**src/rtl/instr_fetch_assembler_pkg.sv**
```systemverilog
// Shared ISA definitions: opcodes, register index width, program origin,
// the assembled instruction record and the fetch sequencer states.
package isa_pkg;

  localparam int unsigned REG_W      = 4;
  localparam int unsigned PROG_START = 8;

  localparam logic [REG_W-1:0] OP_ADD = 4'd0;
  localparam logic [REG_W-1:0] OP_SUB = 4'd1;
  localparam logic [REG_W-1:0] OP_MUL = 4'd2;
  localparam logic [REG_W-1:0] OP_DIV = 4'd3;
  localparam logic [REG_W-1:0] OP_END = 4'd4;

  typedef struct packed {
    logic [REG_W-1:0] op;
    logic [REG_W-1:0] rd;
    logic [REG_W-1:0] rs1;
    logic [REG_W-1:0] rs2;
  } instr_t;

  typedef enum logic [2:0] {
    S_IDLE,
    S_OP,
    S_RD,
    S_RS1,
    S_RS2,
    S_DRAIN,
    S_DONE,
    S_HALT
  } fetch_state_t;

endpackage

```
**src/rtl/instr_fetch_assembler_if.sv**
```systemverilog
// Assembled-instruction stream: valid/ready handshake plus the head fields.
interface instr_fetch_assembler_if;
  import isa_pkg::*;

  logic             instr_valid;
  logic             instr_ready;
  logic [REG_W-1:0] instr_op;
  logic [REG_W-1:0] instr_rd;
  logic [REG_W-1:0] instr_rs1;
  logic [REG_W-1:0] instr_rs2;

  modport master (
    output instr_valid, instr_op, instr_rd, instr_rs1, instr_rs2,
    input  instr_ready
  );

  modport slave (
    input  instr_valid, instr_op, instr_rd, instr_rs1, instr_rs2,
    output instr_ready
  );

endinterface

```
**src/rtl/instr_fetch_assembler_fifo.sv**
```systemverilog
// Synchronous FIFO of instr_t; head is read combinationally, push on full is
// accepted only when a pop happens in the same cycle.
module instr_fifo
  import isa_pkg::*;
#(
  parameter int unsigned DEPTH = 2
) (
  input  logic   clk,
  input  logic   rst_n,
  input  logic   push,
  input  instr_t push_data,
  input  logic   pop,
  output instr_t head,
  output logic   full,
  output logic   empty
);

  localparam int unsigned PW = $clog2(DEPTH);

  instr_t        mem [DEPTH];
  logic [PW:0]   wr_ptr;
  logic [PW:0]   rd_ptr;
  logic          pop_ok;
  logic          push_ok;

  assign empty   = (wr_ptr == rd_ptr);
  assign full    = (wr_ptr[PW] != rd_ptr[PW]) && (wr_ptr[PW-1:0] == rd_ptr[PW-1:0]);
  assign pop_ok  = pop & ~empty;
  assign push_ok = push & (~full | pop_ok);
  assign head    = mem[rd_ptr[PW-1:0]];

  always_ff @(posedge clk or negedge rst_n) begin
    if (!rst_n) begin
      for (int unsigned i = 0; i < DEPTH; i++) mem[i] <= '0;
      wr_ptr <= '0;
      rd_ptr <= '0;
    end else begin
      if (push_ok) begin
        mem[wr_ptr[PW-1:0]] <= push_data;
        wr_ptr              <= wr_ptr + 1'b1;
      end
      if (pop_ok) rd_ptr <= rd_ptr + 1'b1;
    end
  end

endmodule

```
**src/rtl/instr_fetch_assembler.sv**
```systemverilog
// Walks nibble-wide program memory, assembles {op,rd,rs1,rs2} into a FIFO.
// Optional `ILLEGAL_OP_TRAP_EN: opcodes above END trap to HALT with err set.
module instr_fetch_assembler
  import isa_pkg::*;
#(
  parameter int unsigned ADDR_W     = 6,
  parameter int unsigned START_ADDR = PROG_START,
  parameter int unsigned FIFO_DEPTH = 2
) (
  input  logic                    clk,
  input  logic                    rst_n,
  input  logic                    start,
  output logic [ADDR_W-1:0]       mem_addr,
  input  logic [REG_W-1:0]        mem_data,
  instr_fetch_assembler_if.master instr,
  output logic                    busy,
  output logic                    done,
  output logic                    err
);

  fetch_state_t     state, state_n;
  logic [ADDR_W-1:0] addr_n;
  logic [REG_W-1:0]  op_q, rd_q, rs1_q;
  logic              ld_op, ld_rd, ld_rs1;
  logic              push, pop, fifo_full, fifo_empty;
  logic              err_n, done_n, addr_last;
  instr_t            push_data, head;

  assign addr_last = (mem_addr == '1);
  assign push_data = '{op: op_q, rd: rd_q, rs1: rs1_q, rs2: mem_data};
  assign pop       = instr.instr_valid & instr.instr_ready;
  assign busy      = (state == S_OP) || (state == S_RD) || (state == S_RS1) ||
                     (state == S_RS2) || (state == S_DRAIN);

  assign instr.instr_valid = ~fifo_empty;
  assign instr.instr_op    = head.op;
  assign instr.instr_rd    = head.rd;
  assign instr.instr_rs1   = head.rs1;
  assign instr.instr_rs2   = head.rs2;

  instr_fifo #(.DEPTH(FIFO_DEPTH)) u_fifo (
    .clk       (clk),
    .rst_n     (rst_n),
    .push      (push),
    .push_data (push_data),
    .pop       (pop),
    .head      (head),
    .full      (fifo_full),
    .empty     (fifo_empty)
  );

  always_ff @(posedge clk or negedge rst_n) begin
    if (!rst_n) begin
      state    <= S_IDLE;
      mem_addr <= ADDR_W'(START_ADDR);
      op_q     <= '0;
      rd_q     <= '0;
      rs1_q    <= '0;
      err      <= 1'b0;
      done     <= 1'b0;
    end else begin
      state    <= state_n;
      mem_addr <= addr_n;
      err      <= err_n;
      done     <= done_n;
      if (ld_op)  op_q  <= mem_data;
      if (ld_rd)  rd_q  <= mem_data;
      if (ld_rs1) rs1_q <= mem_data;
    end
  end

  // A fetch at the last address cannot advance: anything but END there is overflow.
  always_comb begin
    state_n = state;
    addr_n  = mem_addr;
    err_n   = err;
    done_n  = done;
    ld_op   = 1'b0;
    ld_rd   = 1'b0;
    ld_rs1  = 1'b0;
    push    = 1'b0;
    case (state)
      S_IDLE, S_DONE: begin
        if (start) begin
          state_n = S_OP;
          addr_n  = ADDR_W'(START_ADDR);
          done_n  = 1'b0;
        end
      end
      S_OP: begin
        if (!fifo_full) begin
          if (mem_data == OP_END) begin
            state_n = S_DRAIN;
            if (!addr_last) addr_n = mem_addr + 1'b1;
          end
`ifdef ILLEGAL_OP_TRAP_EN
          else if (mem_data > OP_END) begin
            err_n   = 1'b1;
            state_n = S_HALT;
          end
`endif
          else begin
            ld_op = 1'b1;
            if (addr_last) begin
              err_n   = 1'b1;
              state_n = S_HALT;
            end else begin
              addr_n  = mem_addr + 1'b1;
              state_n = S_RD;
            end
          end
        end
      end
      S_RD: begin
        ld_rd = 1'b1;
        if (addr_last) begin
          err_n   = 1'b1;
          state_n = S_HALT;
        end else begin
          addr_n  = mem_addr + 1'b1;
          state_n = S_RS1;
        end
      end
      S_RS1: begin
        ld_rs1 = 1'b1;
        if (addr_last) begin
          err_n   = 1'b1;
          state_n = S_HALT;
        end else begin
          addr_n  = mem_addr + 1'b1;
          state_n = S_RS2;
        end
      end
      S_RS2: begin
        push = 1'b1;
        if (addr_last) begin
          err_n   = 1'b1;
          state_n = S_HALT;
        end else begin
          addr_n  = mem_addr + 1'b1;
          state_n = S_OP;
        end
      end
      S_DRAIN: begin
        if (fifo_empty) begin
          state_n = S_DONE;
          done_n  = 1'b1;
        end
      end
      S_HALT: ;
      default: state_n = S_IDLE;
    endcase
  end

endmodule
```
**src/flat_wrapper.sv**
```systemverilog
// flat-port wrapper written by rule: the top's interface ports become plain ports
module instr_fetch_assembler_flat import isa_pkg::*;
#(
  parameter int unsigned ADDR_W     = 6,
  parameter int unsigned START_ADDR = PROG_START,
  parameter int unsigned FIFO_DEPTH = 2
)
  (clk, rst_n, start, mem_addr, mem_data, busy, done, err, instr_instr_valid, instr_instr_op, instr_instr_rd, instr_instr_rs1, instr_instr_rs2, instr_instr_ready);
  instr_fetch_assembler_if instr_i ();
  input  logic clk;
  input  logic rst_n;
  input  logic start;
  output logic [ADDR_W-1:0] mem_addr;
  input  logic [REG_W-1:0] mem_data;
  output logic busy;
  output logic done;
  output logic err;
  output wire logic [$bits(instr_i.instr_valid)-1:0] instr_instr_valid;
  output wire logic [$bits(instr_i.instr_op)-1:0] instr_instr_op;
  output wire logic [$bits(instr_i.instr_rd)-1:0] instr_instr_rd;
  output wire logic [$bits(instr_i.instr_rs1)-1:0] instr_instr_rs1;
  output wire logic [$bits(instr_i.instr_rs2)-1:0] instr_instr_rs2;
  input wire logic [$bits(instr_i.instr_ready)-1:0] instr_instr_ready;
  assign instr_instr_valid = instr_i.instr_valid;
  assign instr_instr_op = instr_i.instr_op;
  assign instr_instr_rd = instr_i.instr_rd;
  assign instr_instr_rs1 = instr_i.instr_rs1;
  assign instr_instr_rs2 = instr_i.instr_rs2;
  assign instr_i.instr_ready = instr_instr_ready;
  instr_fetch_assembler #(.ADDR_W(ADDR_W), .START_ADDR(START_ADDR), .FIFO_DEPTH(FIFO_DEPTH)) u_core (.clk(clk), .rst_n(rst_n), .start(start), .mem_addr(mem_addr), .mem_data(mem_data), .instr(instr_i), .busy(busy), .done(done), .err(err));
endmodule
```
**config.mk**
```make
export PLATFORM = ihp-sg13g2
export DESIGN_NAME = instr_fetch_assembler_flat
export DESIGN_NICKNAME = d
export VERILOG_FILES = /design/src/rtl/instr_fetch_assembler_pkg.sv /design/src/rtl/instr_fetch_assembler_if.sv /design/src/rtl/instr_fetch_assembler_fifo.sv /design/src/rtl/instr_fetch_assembler.sv /design/src/flat_wrapper.sv
export SDC_FILE = /design/constraint.sdc
export NUM_CORES = 1
export LEC_CHECK = 0
export BUFFER_PORTS_ARGS = -buffer_cell sg13g2_buf_2
export CAP_MARGIN = 20
export CORE_MARGIN = 20
export CORE_UTILIZATION = 52
export DETAILED_ROUTE_END_ITERATION = 8
export HOLD_SLACK_MARGIN = 0.06
export PLACE_DENSITY_LB_ADDON = 0.2
export SLEW_MARGIN = 20
export SYNTH_ARGS = -nofsm -noshare
export SYNTH_HDL_FRONTEND = slang
export SYNTH_SLANG_ARGS = --single-unit
```
**constraint.sdc**
```tcl
create_clock -name clk -period 1 [get_ports clk]
set_input_delay 0.1 -clock clk [delete_from_list [all_inputs] [get_ports clk]]
set_output_delay 0.1 -clock clk [all_outputs]
set_load 0.03 [all_outputs]
```
**ihp-sg13g2_excerpts/config.mk**
```make
# From ihp-sg13g2/config.mk (excerpt)
# The design's config.mk overrides what is set with ?=.
export DONT_USE_CELLS += \
sg13g2_lgcp_1 \
sg13g2_sighold \
sg13g2_slgcp_1 \
sg13g2_dfrbp_2
export IO_PLACER_V ?= Metal2
export IO_PLACER_H ?= Metal3
export CORE_MARGIN ?= 17.5
export PLACE_DENSITY ?= 0.65
export MIN_ROUTING_LAYER    ?= Metal2
export MAX_ROUTING_LAYER    ?= Metal5
```
**ihp-sg13g2_excerpts/tech.lef**
```lef
# From ihp-sg13g2/lef/sg13g2_tech.lef (excerpt)
LAYER Metal1
  TYPE ROUTING ;
  DIRECTION HORIZONTAL ;
  PITCH 0.42 ;
  WIDTH 0.16 ;
END Metal1
LAYER Metal2
  TYPE ROUTING ;
  DIRECTION VERTICAL ;
  PITCH 0.48 ;
  WIDTH 0.20 ;
END Metal2
LAYER Metal3
  TYPE ROUTING ;
  DIRECTION HORIZONTAL ;
  PITCH 0.42 ;
  WIDTH 0.20 ;
END Metal3
LAYER Metal4
  TYPE ROUTING ;
  DIRECTION VERTICAL ;
  PITCH 0.48 ;
  WIDTH 0.20 ;
END Metal4
LAYER Metal5
  TYPE ROUTING ;
  DIRECTION HORIZONTAL ;
  PITCH 0.42 ;
  WIDTH 0.20 ;
END Metal5
# From ihp-sg13g2/lef/sg13g2_stdcell.lef (excerpt)
SITE CoreSite
  CLASS CORE ;
  SIZE 0.48 BY 3.78 ;
END CoreSite
```
**ihp-sg13g2_excerpts/setRC.tcl**
```tcl
# From ihp-sg13g2/setRC.tcl (excerpt)
# kohm/um and pF/um, for estimates until the routed wires are extracted.
set_layer_rc -layer Metal2 -resistance 2.53519E-03 -capacitance 1.69121E-04
set_layer_rc -layer Metal3 -resistance 1.54329E-03 -capacitance 1.82832E-04
set_layer_rc -layer Metal4 -resistance 6.31424E-04 -capacitance 1.66454E-04
set_layer_rc -layer Metal5 -resistance 6.84051E-04 -capacitance 8.57431E-05
set_wire_rc -signal -resistance 2.07259E-03 -capacitance 1.73072E-04
set_wire_rc -clock -resistance 2.48603E-03 -capacitance 1.44812E-04
```
**ihp-sg13g2_excerpts/cells.lib**
```liberty
/* Excerpt of the cell library that the flow read, with its values unchanged. Cells: for some kinds
   of gate, the type with the most total area after synthesis (run 1). It also covers part of the
   worst setup path after synthesis (run 1). Delay tables are given for some arcs of that path, cut
   to the rows and columns near its slews and loads. Where several tables fit an arc's edges, the
   slowest sets its delay; tables that set no delay on this path are left out. Everything else is
   left out. */
/* ihp-sg13g2/lib/sg13g2_stdcell_typ_1p20V_25C.lib */
library (sg13g2_stdcell_typ_1p20V_25C) {
  delay_model : table_lookup;
  capacitive_load_unit (1,pf);
  leakage_power_unit : "1pW";
  time_unit : "1ns";
  voltage_unit : "1V";
  nom_temperature : 25;
  nom_voltage : 1.2;
  operating_conditions (sg13g2_stdcell_typ_1p20V_25C) {
    process : 1;
    temperature : 25;
    voltage : 1.2;
  }
  lu_table_template (TIMING_DELAY_7x7ds1) {
    variable_1 : input_net_transition;
    variable_2 : total_output_net_capacitance;
  }
  cell (sg13g2_a21oi_1) {
    area : 9.072;
    cell_leakage_power : 114.477;
    pin (Y) {
      direction : "output";
      function : "!((A1*A2)+B1)";
    }
    pin (A1) {
      direction : "input";
      capacitance : 0.00301392;
    }
    pin (A2) {
      direction : "input";
      capacitance : 0.00304949;
    }
    pin (B1) {
      direction : "input";
      capacitance : 0.00287829;
    }
  }
  cell (sg13g2_a21oi_2) {
    area : 14.5152;
    pin (Y) {
      direction : "output";
      function : "!((A1*A2)+B1)";
      timing () {
        related_pin : "A2";
        timing_sense : negative_unate;
        timing_type : combinational;
        cell_rise (TIMING_DELAY_7x7ds1) {
          index_1 ("0.0186, 0.0966");
          index_2 ("0.001, 0.0468");
          values ( \
            "0.0509954, 0.185723", \
            "0.0785486, 0.218856" \
          );
        }
      }
    }
    pin (A1) {
      direction : "input";
      capacitance : 0.00581304;
    }
    pin (A2) {
      direction : "input";
      capacitance : 0.00608028;
    }
    pin (B1) {
      direction : "input";
      capacitance : 0.00564011;
    }
  }
  cell (sg13g2_buf_16) {
    area : 45.36;
    pin (X) {
      direction : "output";
      function : "A";
      timing () {
        related_pin : "A";
        timing_sense : positive_unate;
        timing_type : combinational;
        cell_rise (TIMING_DELAY_7x7ds1) {
          index_1 ("0.0186, 0.0966, 0.174");
          index_2 ("0.001, 0.3744, 0.624");
          values ( \
            "0.0559696, 0.129942, 0.174003", \
            "0.09361, 0.168776, 0.212744", \
            "0.118026, 0.195208, 0.238981" \
          );
        }
      }
    }
    pin (A) {
      direction : "input";
      capacitance : 0.0170499;
    }
  }
  cell (sg13g2_dfrbpq_1) {
    area : 48.9888;
    cell_leakage_power : 510.516;
    pin (Q) {
      direction : "output";
      function : "IQ";
    }
    pin (CLK) {
      direction : "input";
      capacitance : 0.00276968;
    }
    pin (D) {
      direction : "input";
      capacitance : 0.00141962;
    }
    pin (RESET_B) {
      direction : "input";
      capacitance : 0.00508666;
    }
    ff (IQ,IQN) {
      clear : "RESET_B'";
      clocked_on : "CLK";
      next_state : "D";
    }
  }
  cell (sg13g2_mux2_1) {
    area : 18.144;
    cell_leakage_power : 246.339;
    pin (X) {
      direction : "output";
      function : "(!S*A0)+(S*A1)";
    }
    pin (A0) {
      direction : "input";
      capacitance : 0.00278055;
    }
    pin (A1) {
      direction : "input";
      capacitance : 0.00288461;
    }
    pin (S) {
      direction : "input";
      capacitance : 0.00505031;
    }
  }
  cell (sg13g2_nand2_1) {
    area : 7.2576;
    cell_leakage_power : 81.2456;
    pin (Y) {
      direction : "output";
      function : "!(A*B)";
    }
    pin (A) {
      direction : "input";
      capacitance : 0.00288593;
    }
    pin (B) {
      direction : "input";
      capacitance : 0.00297812;
    }
  }
  cell (sg13g2_nor2b_2) {
    area : 12.7008;
    pin (Y) {
      direction : "output";
      function : "!(A+!B_N)";
      timing () {
        related_pin : "B_N";
        timing_sense : positive_unate;
        timing_type : combinational;
        cell_rise (TIMING_DELAY_7x7ds1) {
          index_1 ("0.0186, 0.0966");
          index_2 ("0.001, 0.0468, 0.078");
          values ( \
            "0.0785573, 0.213982, 0.30378", \
            "0.116584, 0.252127, 0.34221" \
          );
        }
      }
    }
    pin (A) {
      direction : "input";
      capacitance : 0.00567165;
    }
    pin (B_N) {
      direction : "input";
      capacitance : 0.00268047;
    }
  }
  cell (sg13g2_o21ai_1) {
    area : 9.072;
    cell_leakage_power : 126.64;
    pin (Y) {
      direction : "output";
      function : "!((A1+A2)*B1)";
    }
    pin (A1) {
      direction : "input";
      capacitance : 0.00337155;
    }
    pin (A2) {
      direction : "input";
      capacitance : 0.0033406;
    }
    pin (B1) {
      direction : "input";
      capacitance : 0.00320963;
    }
  }
  cell (sg13g2_xnor2_1) {
    area : 14.5152;
    pin (Y) {
      direction : "output";
      function : "!(A^B)";
      timing () {
        related_pin : "A";
        timing_sense : positive_unate;
        timing_type : combinational;
        when : "B";
        cell_fall (TIMING_DELAY_7x7ds1) {
          index_1 ("0.0186, 0.0966");
          index_2 ("0.001, 0.0234, 0.039");
          values ( \
            "0.071193, 0.16795, 0.232227", \
            "0.106734, 0.203694, 0.26812" \
          );
        }
      }
    }
    pin (A) {
      direction : "input";
      capacitance : 0.00562179;
    }
    pin (B) {
      direction : "input";
      capacitance : 0.00508831;
    }
  }
}
```
# After elaboration in Yosys (flattened, before gate mapping)
# Cells that the tools add are included.
# Widths: inputs -> output; s select.
[op_classes]
mux = 32
eq_ne = 15
n_lt_le_gt_ge = 3
n_addsub = 3
n_reduce_logical = 17
bitwise_logic = 8
[ops]
columns = ["cell", "n"]
rows = [
  ["$mux 16", 4],
  ["$bwmux 32", 1],
  ["$mux 3", 7],
  ["$mux 6", 3],
  ["$pmux 3 s6", 1],
  ["$pmux 6 s3", 1],
  ["$demux 16 s1", 1],
  ["$mux 1", 11],
  ["$eq 3x3->1 const B", 3],
  ["$reduce_and 3->1", 3],
  ["$add 6x1->6 const B", 1],
  ["$eq 3x2->1 const B", 2],
  ["$eq 6x6->1 const B", 1],
  ["$ne 2x2->1 const B", 3],
  ["$reduce_bool 6->1", 1],
  ["$add 2x1->2 const B", 2],
  ["$eq 4x3->1 const B", 1],
  ["$ge 2x2->1 const B", 2],
  ["$logic_or 1x1->1", 4],
  ["$not 1->2", 2],
  ["$pmux 1 s2", 2],
  ["$reduce_and 4->1", 1],
  ["$reduce_bool 2->1", 2],
  ["$and 1x1->1", 3],
  ["other kinds (14)", 16],
]
[word_totals]
inputBits = 8
register_bits = 59
elab_cells = 95

# Logic depth before layout (Yosys ltp)
# Gate-level depths: netlist (run 1).
[depth]
ltp_word = 6
mapped_depth = 7
ltp_nobuf = 5

# Modules after synthesis
# Synthesis (run 1) repeated with hierarchy kept, for this count alone.
[unflattened]
cells_unflattened = 251
area_unflattened_um2 = 5243.5
[modules_own_cells]
columns = ["module", "area_per_inst_um2", "cells_per_inst", "instances", "seq_area_each_um2"]
rows = [
  ["instr_fifo", 3002.8, 115, 1, 1763.6],
  ["instr_fetch_assembler", 2240.7, 136, 1, 1126.7],
]

# Worst setup path before layout (run 1)
# No wires, ideal clock.
[synth_path]
kind = "register to register"
from = "register u_core.u_fifo.wr_ptr[0]"
to = "register u_core.u_fifo.mem[23] (netlist name)"
synth_period_minus_slack_ns = 1.113
t_required_ns = 0.878
n_path_buf = 2
path_stages_with_launch = 8
slack_ns = -0.113
setup_time_ns = 0.122
arrival_ns = 0.992
cell_sequence = "dfrbpq_1 -> xnor2_1 -> and2_1 -> a21oi_2 -> nor2b_2 -> buf_8 -> buf_16 -> mux2_1"
[synth_via]
elab_chain_len = 6
word_cells_on_any_way = 16
[synth_rtl]
columns = ["element", "line", "text"]
rows = [
  ["start, declared", "instr_fetch_assembler_fifo.sv:21", "logic [PW:0] wr_ptr;"],
  ["start signal, assigned", "instr_fetch_assembler_fifo.sv:40", "wr_ptr <= wr_ptr + 1'b1;"],
  ["$not 1->2 (not written as such) or $eq 2x2->1 (tied branches)", "instr_fetch_assembler_fifo.sv:39, instr_fetch_assembler_fifo.sv:26", ""],
  ["$ge 2x2->1 (not written as such) (tied with other cells)", "instr_fetch_assembler_fifo.sv:39", "mem[wr_ptr[PW-1:0]] <= push_data;"],
  ["$logic_and 1x1->1 (not written as such) or $and 1x1->1 (tied branches)", "instr_fetch_assembler_fifo.sv:39, instr_fetch_assembler.sv:31", ""],
  ["$mux 16 (not written as such) or $and 1x1->1 (tied branches)", "instr_fetch_assembler_fifo.sv:39, instr_fetch_assembler_fifo.sv:28", ""],
  ["$demux 16 s1 or $or 1x1->1 (tied branches)", "instr_fetch_assembler_fifo.sv:39, instr_fetch_assembler_fifo.sv:29", ""],
  ["$bwmux 32 or $and 1x1->1 (tied branches)", "instr_fetch_assembler_fifo.sv:39, instr_fetch_assembler_fifo.sv:29", ""],
  ["end signal, assigned by index", "instr_fetch_assembler_fifo.sv:39", ""],
  ["end, declared", "instr_fetch_assembler_fifo.sv:20", "instr_t mem [DEPTH];"],
]
# Parallel ways exist; a longest one is shown, timed or not.
# A chain may end at the register's enable or synchronous reset.

# Final worst setup path (run 1)
[layout_path]
from = "register u_core.u_fifo.wr_ptr[0]"
to = "register u_core.u_fifo.mem[22] (netlist name)"
# Same word-level chain as after synthesis.

# The excerpt's cells in the synthesized netlist (run 1)
[synth_cell_usage]
columns = ["cell_type", "n", "total_area_um2"]
rows = [
  ["dfrbpq_1", 59, 2890.3],
  ["mux2_1", 53, 961.6],
  ["o21ai_1", 16, 145.2],
  ["a21oi_1", 12, 108.9],
  ["nand2_1", 11, 79.8],
  ["xnor2_1", 4, 58.1],
  ["buf_16", 1, 45.4],
  ["a21oi_2", 1, 14.5],
  ["nor2b_2", 1, 12.7],
  ["other types (22)", 76, 796.4],
  ["all cells", 234, 5112.9],
]

# Worst setup path after synthesis (run 1), arc by arc
# No wires, ideal clock.
[synth_launch]
kind = "register to register"
launch_clk_at_ns = 0.0000
[synth_path_arcs]
columns = ["cell_type", "pins", "edge_in_out", "input_transition_ns", "fanout", "load_pF", "arc_delay_ns", "out_arrival_ns"]
rows = [
  ["dfrbpq_1", "CLK -> Q", "rise -> fall", 0.0000, 5, 0.0253, 0.2043, 0.2043],
  ["xnor2_1", "A -> Y", "fall -> fall", 0.0844, 4, 0.0112, 0.1451, 0.3494],
  ["and2_1", "A -> X", "fall -> fall", 0.0908, 2, 0.0088, 0.1075, 0.4569],
  ["a21oi_2", "A2 -> Y", "fall -> rise", 0.0403, 3, 0.0110, 0.0885, 0.5454],
  ["nor2b_2", "B_N -> Y", "rise -> rise", 0.0773, 1, 0.0087, 0.1300, 0.6754],
  ["buf_8", "A -> X", "rise -> rise", 0.0650, 7, 0.0479, 0.0969, 0.7723],
  ["buf_16", "A -> X", "rise -> rise", 0.0388, 10, 0.0510, 0.0757, 0.8480],
  ["mux2_1", "S -> X", "rise -> fall", 0.0275, 1, 0.0014, 0.1437, 0.9916],
]
[synth_path_end]
arrival_ns = 0.9916
t_required_ns = 0.8782
slack_ns = -0.1134

==> results of run 1 <==
-- registers in the layout, summed over array words and instances, names as in the netlist --
name and flops:
u_core.u_fifo.wr_ptr 2, u_core.u_fifo.rd_ptr 2, u_core.u_fifo.mem 32, u_core.rd_q 4
u_core.op_q 4, u_core.rs1_q 4, u_core.state 3, u_core.done 1
u_core.err 1, u_core.mem_addr 6
-- cell families after synthesis --
logic type,Yosys count
buffers and inverters,23
XOR/XNOR,8
multiplexers,59
AO/OA/AOI/OAI,35
flip-flops,59
AND/OR/NAND/NOR,50
-- path summary, 6_finish.rpt --
kind | endpoint | slack, ns | depth (start not counted) | startpoint
setup / recovery | u_core.u_fifo.mem[22] | -0.11 | 6 | u_core.u_fifo.wr_ptr[0]
hold reg to reg | u_core.err | 0.28 | 1 | u_core.err
max in group asynchronous | u_core.u_fifo.wr_ptr[0] | 0.30 | 4 | rst_n
min in group asynchronous | u_core.mem_addr[2] | 0.37 | 2 | rst_n
setup reg to reg | u_core.u_fifo.mem[22] | -0.11 | 6 | u_core.u_fifo.wr_ptr[0]
hold / removal | u_core.rd_q[1] | 0.11 | 3 | mem_data[1]
-- power by group --
group	switching, W	internal [W]
registers	0.000435	0.00481
logic	0.00220	0.00277
clock network	0.000714	0.00132
total	0.00335	0.00891
-- repair_timing --
action                                  4_1_cts  5_1_grt
hold buffers                                  4        0
pin swaps                                    18        9
endpoints found under the setup margin       62       71
gates resized for setup                      56       13
hold endpoints to repair                     10        0
setup buffers                                10        5
-- placed cells by master (no fill, tap or decap), types with 4 or more instances in the layout --
cell and n:
xor2_1 4, nand2_1 8, dfrbpq_2 10, buf_8 32, dfrbpq_1 49, nand2b_1 4
nand3_1 7, a21oi_1 11, buf_2 36, o21ai_1 16, dlygate4sd3_1 4, xnor2_1 4
inv_1 16, buf_1 52, buf_4 17, nor2_1 5, nor2_2 5, mux2_1 53
mux2_2 6
-- stage by stage --
stage               cell area (sq um)  power, W
floorplan                        5150   0.00801
global placement                 5810   0.00921
detailed placement               5810   0.00927
CTS                              6770    0.0121
global route                     6880    0.0129
finish                           6880    0.0123
-- critical path: cells and delay by family (launching register included) --
family | cells | cell delay [ns]
buffers and inverters | 1 | 0.14
multiplexers | 1 | 0.18
AND/OR/NAND/NOR | 2 | 0.30
flip-flops | 1 | 0.19
AO/OA/AOI/OAI | 1 | 0.07
XOR/XNOR | 1 | 0.12
-- metal layers --
layer	GRT usage (%)	up-vias	share of wire (%)
Metal1	-	1133	-
Metal2	18.0	948	57
Metal3	10.0	28	40
Metal4	0.337	0	2.7
Metal5	0	-	0
-- cell type report --
cell class	instances	area (sq um)	share of cell area, %
flip-flops and latches	59	2910	42.3
multi-input cells	152	2030	29.4
repair buffers	117	1400	20.4
clock buffers	26	457	6.64
inverters	11	59.9	0.870
clock inverters	5	27.2	0.395
==> results.cfg, run 1 <==
[outcome]
status = finished with violations
failed_checks = max-fanout violations, negative setup slack

[die]
die-area_sq_um = 19400
taps = 0
start_util_pct = 54.7
rows = 25
die_w_microns = 139
placeableCoreArea_sq_um = 9340
num_io_pins = 34
die_h_microns = 139

[yosys]
synth_comb_area_leader = multiplexers
synth_warnings = 1
synthCells = 234
synth-seq-cells = 59
synthSimpleGateAreaFrac_pct = 8.66
synthMuxAreaShare_pct = 21.2
synth_compound_area_share_pct = 6.71
syn-cell-area_sq_um = 5110
synth_common_cells = dfrbpq_1, mux2_1, o21ai_1
syn_avg_cell_area_sq_um = 21.9
synth_area_leaders = dfrbpq_1, mux2_1, o21ai_1
synth_top_flop_cell = dfrbpq_1
yosysMostFrequentCell = dfrbpq_1
synth_nets = 242
yosysTopAreaCell = dfrbpq_1
ys_seq_area_share_pct = 56.5
synth_cell_types = 31
synth_top_area_share_pct = 56.5
synth_xor_area_share_pct = 2.27

[finish]
fin_util_pct = 73.7
drive_above_1_share_pct = 31.6
nFillCells = 381
nets = 366
n_antenna_cell = 0
synthToLayoutAreaGrowth_pct = 34.6
layoutNonFillerInstCount = 370

[sta]
finalClockSkew_ns = 0.00507
setup_ws_ns = -0.114
rsz0062_at_grt = true
whs_ns = 0.105
timing.final.crit_period_ns = 1.11
setup_viol = 63
drv_fanout = 1
fmax_ghz = 0.898
period_share_pct = 111
setup_tns_ns = -4.24
final_hold_viol_count = 0
slew_headroom_pct = 89.4
drv_slew = 0
worst_pin_slew_ns = 0.267

[setup_path]
start_kind = flip-flop
slowest_delay_ns = 0.19
worstSetupPathType = flip-flop to flip-flop
required_ns = 1.21
arrival_ns = 1.32
crit_slowest_cell = dfrbpq_2
cp_cell_sequence = xnor2_1 -> and2_2 -> a21oi_2 -> nor2b_2 -> buf_2 -> mux2_2
end_kind = flip-flop
crit_fanout = 5

[detailed_routing]
via_per_inst = 5.70
via_count = 2109
wl_mm = 9.17
ant_nets = 0
dr_wl_metal3_mm = 3.70
routedWlPerCell_microns = 24.8
drtIter0Drc = 134
drt_pre_antenna_iters = 4
drcViolationCount = 0
route.metal4.wl_microns = 243
wl_metal2_mm = 5.23

[min_path]
hp-class = input port to flip-flop

[clocking]
clockBufferDepth = 2
clk_pin_slew_worst_paths_ns = 0.03
clock_latency_ns = 0.33
cts_inserted_buffers = 17
numClockSinks = 59
cts_root_buf = buf_4
tritoncts = built
h-tree-depth = 4

[pwr]
power.density_nw_per_um2 = 1780
p_leak_nw = 218
ir_drop_mv = 10.6

[placement]
routabilityCongestion = 0.484
io_buffers = 33
place_ws_ns = -0.107
dp_hpwl_mm = 6.44
dp_cells = 320

[run]
max_cap_viol_count = 0

[global_routing]
grt_max_degree = 17
overflow = 0
antenna_found_initial = 0
grt_pass1_wl_mm = 14.6
track_usage_pct = 6.83
first_global_vias = 2309
(Power assumes the default switching activity.)
==> inputs of run 2 (changes only) <==
Settings changed: ABC_AREA set to 1, CAP_MARGIN 20 to not set.
==> run 2 against run 1 <==
Compared with the run above:
- the flow still finishes with violations (max-fanout violations, negative setup slack)
- clock power about the same
- routed wire length up 6.9%
- first-iteration DRC count down 25%
==> results.cfg, run 2 <==
[die]
taps = 0
num_io_pins = 34
rows = 25
placeableCoreArea_sq_um = 9300
die_w_microns = 139
die-area_sq_um = 19200
start_util_pct = 54.5
die_h_microns = 139

[placement]
routabilityCongestion = 0.484
dp_hpwl_mm = 6.68
dpl_cell_area_sq_um = 5730
place_ws_ns = -0.0811
io_buffers = 33

[pwr]
p_leak_nw = 205
ir_drop_mv = 19.7
power.density_nw_per_um2 = 1720

[yosys]
yosysTopAreaCell = dfrbpq_1
synth_common_cells = nand2_1, dfrbpq_1, o21ai_1
yosysMostFrequentCell = nand2_1
ys_seq_area_share_pct = 57.1
synth_top_area_share_pct = 57.1
synth_warnings = 1
synth_nets = 318
synth_cell_types = 23
syn-cell-area_sq_um = 5060
syn_avg_cell_area_sq_um = 16.3
synth_top_flop_cell = dfrbpq_1
synth-seq-cells = 59
synth_area_leaders = dfrbpq_1, nand2_1, o21ai_1
synthCells = 310

[setup_path]
reg2regPathDepth = 9
rrSetupSlack_ns = -0.07
arrival_ns = 1.00
crit_fanout = 8
end_kind = output pin
required_ns = 0.90
worstSetupPathType = flip-flop to output pin
start_kind = flip-flop
regToRegEndpoint = u_core.mem_addr[2]
rr_startpoint = u_core.u_fifo.rd_ptr[0]

[outcome]
status = finished with violations
failed_checks = max-fanout violations, negative setup slack

[finish]
synthToLayoutAreaGrowth_pct = 37.3
nFillCells = 412
regMostFlops = u_core.u_fifo.mem
fin_util_pct = 74.8
mostFrequentLayoutCells = nand2_1, dfrbpq_1, o21ai_1, buf_1, buf_2
fin_area_sq_um = 6950
largestRegisters = u_core.u_fifo.mem: 32 flops, u_core.mem_addr: 6 flops
drive_above_1_share_pct = 29.5
final_common_cell = nand2_1
largest_reg_flops = 32
n_antenna_cell = 0
nets = 439

[detailed_routing]
routedWlPerCell_microns = 22.1
wl_metal2_mm = 5.69
ant_nets = 0
drt_pre_antenna_iters = 4
dr_wl_metal3_mm = 3.84
via_count = 2492
drtIter0Drc = 101
route.metal4.wl_microns = 269
wl_mm = 9.80
via_per_inst = 5.61
drcViolationCount = 0

[sta]
fmax_ghz = 0.909
final_hold_viol_count = 0
drv_slew = 0
finalClockSkew_ns = 0.00332
setup_ws_ns = -0.100
whs_ns = 0.297
worst_pin_slew_ns = 0.227
slew_headroom_pct = 90.9
drv_fanout = 1
rsz0062_at_grt = true
timing.final.crit_period_ns = 1.10
setup_viol = 49
period_share_pct = 110

[min_path]
hold_depth = 2
hold-path-endpoint = u_core.u_fifo.mem[3]
min_from = u_core.u_fifo.mem[3]
hp-class = flip-flop to flip-flop

[global_routing]
track_usage_pct = 7.15
overflow = 0
grt_max_degree = 17
first_global_vias = 2489
grt.busiest_layer = Metal2
use_metal3_pct = 10.6
antenna_found_initial = 0
grtUsagemetal2_pct = 18.9
grt_use_metal4_pct = 0.217
grt_pass1_wl_mm = 15.4

[clocking]
clk_pin_slew_worst_paths_ns = 0.03
tritoncts = built
cts_inserted_buffers = 17
cts_root_buf = buf_4
clock_latency_ns = 0.33
clockBufferDepth = 2
numClockSinks = 59
h-tree-depth = 4

[run]
max_cap_viol_count = 0
[run 2: cell types whose count changed in the layout (fill, tap and decap cells not counted), moves of 6 or more]
cell     delta
nand2_2    +26
o21ai_1    +34
inv_1      +22
mux2_1     -41
buf_2      +11
buf_4      -12
buf_8       -8
nand2_1    +49
mux2_2      -6
[run 2: cell families after synthesis]
kind of cell,Yosys count,share of synthesized area (%)
buf+inv,44,5.70
simple gates,127,19.8
flops,59,57.1
mux,12,4.30
compound gates,59,10.6
xor+xnor,9,2.58
[run 2: layer usage]
layer | vias up | part of all wire (%)
Metal1 | 1308 | -
Metal2 | 1129 | 58
Metal3 | 55 | 39
Metal4 | 0 | 2.7
Metal5 | - | 0
[run 2: stage by stage]
| stage | setup TNS [ns] | total power [W] | std cells |
|---|---|---|---|
| floorplan | -0.550 | 0.00752 | 310 |
| global placement | -0.298 | 0.00868 | 388 |
| detailed placement | -1.74 | 0.00878 | 388 |
| CTS | -2.10 | 0.0117 | 442 |
| global route | -7.70 | 0.0126 | 444 |
| finish | -2.40 | 0.0120 | 444 |
[run 2: worst max-delay path by stage]
stage | startpoint | to | slack [ns] | depth (start not counted)
6_report | u_core.u_fifo.rd_ptr[0] | instr_instr_rs2[3] | -0.10 | 5
5_1_grt | u_core.u_fifo.rd_ptr[0] | instr_instr_rs2[2] | -0.16 | 5
4_1_cts | u_core.u_fifo.rd_ptr[0] | instr_instr_rs2[3] | -0.10 | 5
3_5_place_dp | u_core.state[1] | u_core.mem_addr[3] | -0.08 | 9
3_3_place_gp | u_core.u_fifo.rd_ptr[0] | instr_instr_op[2] | -0.05 | 6
2_1_floorplan | u_core.mem_addr[0] | u_core.mem_addr[4] | -0.07 | 7
[run 2: cell type report]
class                   instances  area [sq um]  area share [%]
clock buffers                  27           464            6.68
repair buffers                112          1350            19.4
flip-flops and latches         59          2900            41.7
clock inverters                 5          27.2           0.392
multi-input cells             207          2020            29.1
inverters                      34           187            2.69
[run 2: what timing repair did]
action / in CTS / in global routing
hold buffers: 7 / 0
setup endpoints to repair: 59 / 69
setup buffers: 15 / 3
resized for setup: 61 / 21
pin swaps: 19 / 8
hold endpoints to repair: 15 / 0
[run 2: critical path: stages, from the launching register on]
cell	delay, ns
dfrbpq_2	0.19
buf_8	0.08
buf_16	0.08
buf_16	0.07
o21ai_1	0.10
buf_2	0.14
[run 2: report_power, final]
part / total, W / switching, W / internal (W)
clock network: 0.00203 / 0.000705 / 0.00133
registers: 0.00515 / 0.000419 / 0.00473
logic: 0.00478 / 0.00255 / 0.00223
==> inputs of run 3 (changes only) <==
Settings changed: SETUP_SLACK_MARGIN set to 0.4.
==> run 3 against run 2 <==
Compared with the run above:
- the run still ends with max-fanout violations, negative setup slack unresolved
- utilization increased by 6.4 points
- combinational power grew 19%
- routed wire length rose by 1.8%
- clock power barely moved
- worst setup slack lost 0.022 ns
- cell count is 4.7% higher
- die area is the same
- clock skew rose by 0.00066 ns
- worst hold slack worse by 0.23 ns
- largest power group is now combinational cells
==> results.cfg, run 3 (synthesized netlist as in run 2, its figures left out) <==
[setup_path]
worstSetupPathType = flip-flop to output pin
start_kind = flip-flop
end_kind = output pin
setup.worst_path.start = u_core.u_fifo.rd_ptr[0]
cp_cell_sequence = buf_8 -> buf_16 -> buf_16 -> o21ai_1 -> buf_2
required_ns = 0.90
rr_startpoint = u_core.u_fifo.rd_ptr[0]
crit_slowest_cell = dfrbpq_2
cp_top_family = buffers and inverters
crit_buf_inv = 4
slowest_delay_ns = 0.19
crit_top_cell = buf_16
crit_fanout = 7
arrival_ns = 1.02

[placement]
io_buffers = 33
place_ws_ns = -0.0710
routabilityCongestion = 0.474
dp_hpwl_mm = 6.58

[clocking]
numClockSinks = 59
tritoncts = built
h-tree-depth = 4
cts_root_buf = buf_4
clock_latency_ns = 0.33
clk_pin_slew_worst_paths_ns = 0.03
cts_inserted_buffers = 17
clockBufferDepth = 2

[die]
placeableCoreArea_sq_um = 9300
start_util_pct = 54.5
rows = 25
die_w_microns = 139
num_io_pins = 34
taps = 0
die_h_microns = 139
die-area_sq_um = 19200

[pwr]
p_leak_nw = 192
power_w = 0.0129
power.density_nw_per_um2 = 1720
ir_drop_mv = 18.5

[detailed_routing]
via_per_inst = 5.47
drcViolationCount = 0
via_count = 2544
drtIter0Drc = 162
ant_nets = 0
drt_pre_antenna_iters = 4
wl_mm = 9.98
routedWlPerCell_microns = 21.5

[finish]
n_antenna_cell = 0
final_common_cell = buf_1
mostFrequentLayoutCells = buf_1, o21ai_1, dfrbpq_1
multiInputGateArea_sq_um = 2100
drive_above_1_share_pct = 37.0
regArea_sq_um = 2910
largest_reg_flops = 32
synthToLayoutAreaGrowth_pct = 48.9
largestRegisters = u_core.u_fifo.mem: 32 flops, u_core.mem_addr: 6 flops
nets = 460
nFillCells = 326
regMostFlops = u_core.u_fifo.mem

[sta]
fmax_ghz = 0.891
drv_slew = 0
whs_ns = 0.0638
period_share_pct = 112
timing.final.crit_period_ns = 1.12
setup_ws_ns = -0.122
setup_viol = 67
worst_pin_slew_ns = 0.247
slew_headroom_pct = 90.2
rsz0062_at_grt = true
final_hold_viol_count = 0
drv_fanout = 1
finalClockSkew_ns = 0.00398

[min_path]
hp-class = input port to async pin

[outcome]
failed_checks = max-fanout violations, negative setup slack
status = finished with violations

[global_routing]
grt_max_degree = 17
grt_pass1_wl_mm = 15.2
grt.busiest_layer = Metal2
first_global_vias = 2507
grtUsagemetal2_pct = 19.1
antenna_found_initial = 0
overflow = 0
use_metal3_pct = 10.3
track_usage_pct = 7.10
grt_use_metal4_pct = 0.0966

[run]
max_cap_viol_count = 0
[run 3: changes by cell type in the layout (fill, tap and decap cells not counted), sizes merged]
cell / before / now
buf: 132 / 153
[run 3: report_power, final]
part           total, W  internal (W)  switching [W]
logic           0.00567       0.00294        0.00273
registers       0.00521       0.00475       0.000467
clock network   0.00206       0.00133       0.000727
total            0.0129       0.00901        0.00392
[run 3: path summary, 6_finish.rpt]
check,endpoint,slack (ns),depth (start not counted)
max,instr_instr_rs2[2],-0.12,5
min,u_core.u_fifo.mem[2],0.06,2
max in group asynchronous,u_core.u_fifo.mem[18],0.52,2
max reg2reg,u_core.u_fifo.wr_ptr[0],-0.10,9
min in group clk,u_core.rs1_q[1],0.10,4
min reg2reg,u_core.u_fifo.mem[3],0.30,2
[run 3: what timing repair did]
item	CTS	global route
pin swaps	22	14
endpoints found under the hold margin	15	0
setup endpoints to repair	85	85
gates resized for setup	91	42
setup buffers	26	6
hold buffers	7	0
[run 3: final cells by class]
type | instances | area share [%]
Clock buffer | 27 | 6.16
Clock inverter | 5 | 0.361
Inverter | 34 | 2.60
Multi-Input combinational cell | 207 | 27.8
Sequential cell | 59 | 38.6
Timing Repair Buffer | 133 | 24.5
[run 3: through the flow]
| step | std cells | util, % | area [sq um] | setup TNS, ns |
|---|---|---|---|---|
| final | 465 | 81.1 | 7540 | -3.95 |
| after global routing | 465 | 81.1 | 7540 | -8.44 |
| after CTS | 459 | 77.7 | 7220 | -2.83 |
| after detailed placement | 394 | 62.7 | 5830 | -1.29 |
| after global placement | 394 | 62.7 | 5830 | -0.396 |
| after floorplan | 310 | - | 5270 | -0.695 |
[run 3: metal layers]
metal | wire [microns] | share of wire [%]
Metal5 | 0 | 0
Metal2 | 5750 | 58
Metal4 | 237 | 2.4
Metal3 | 3990 | 40
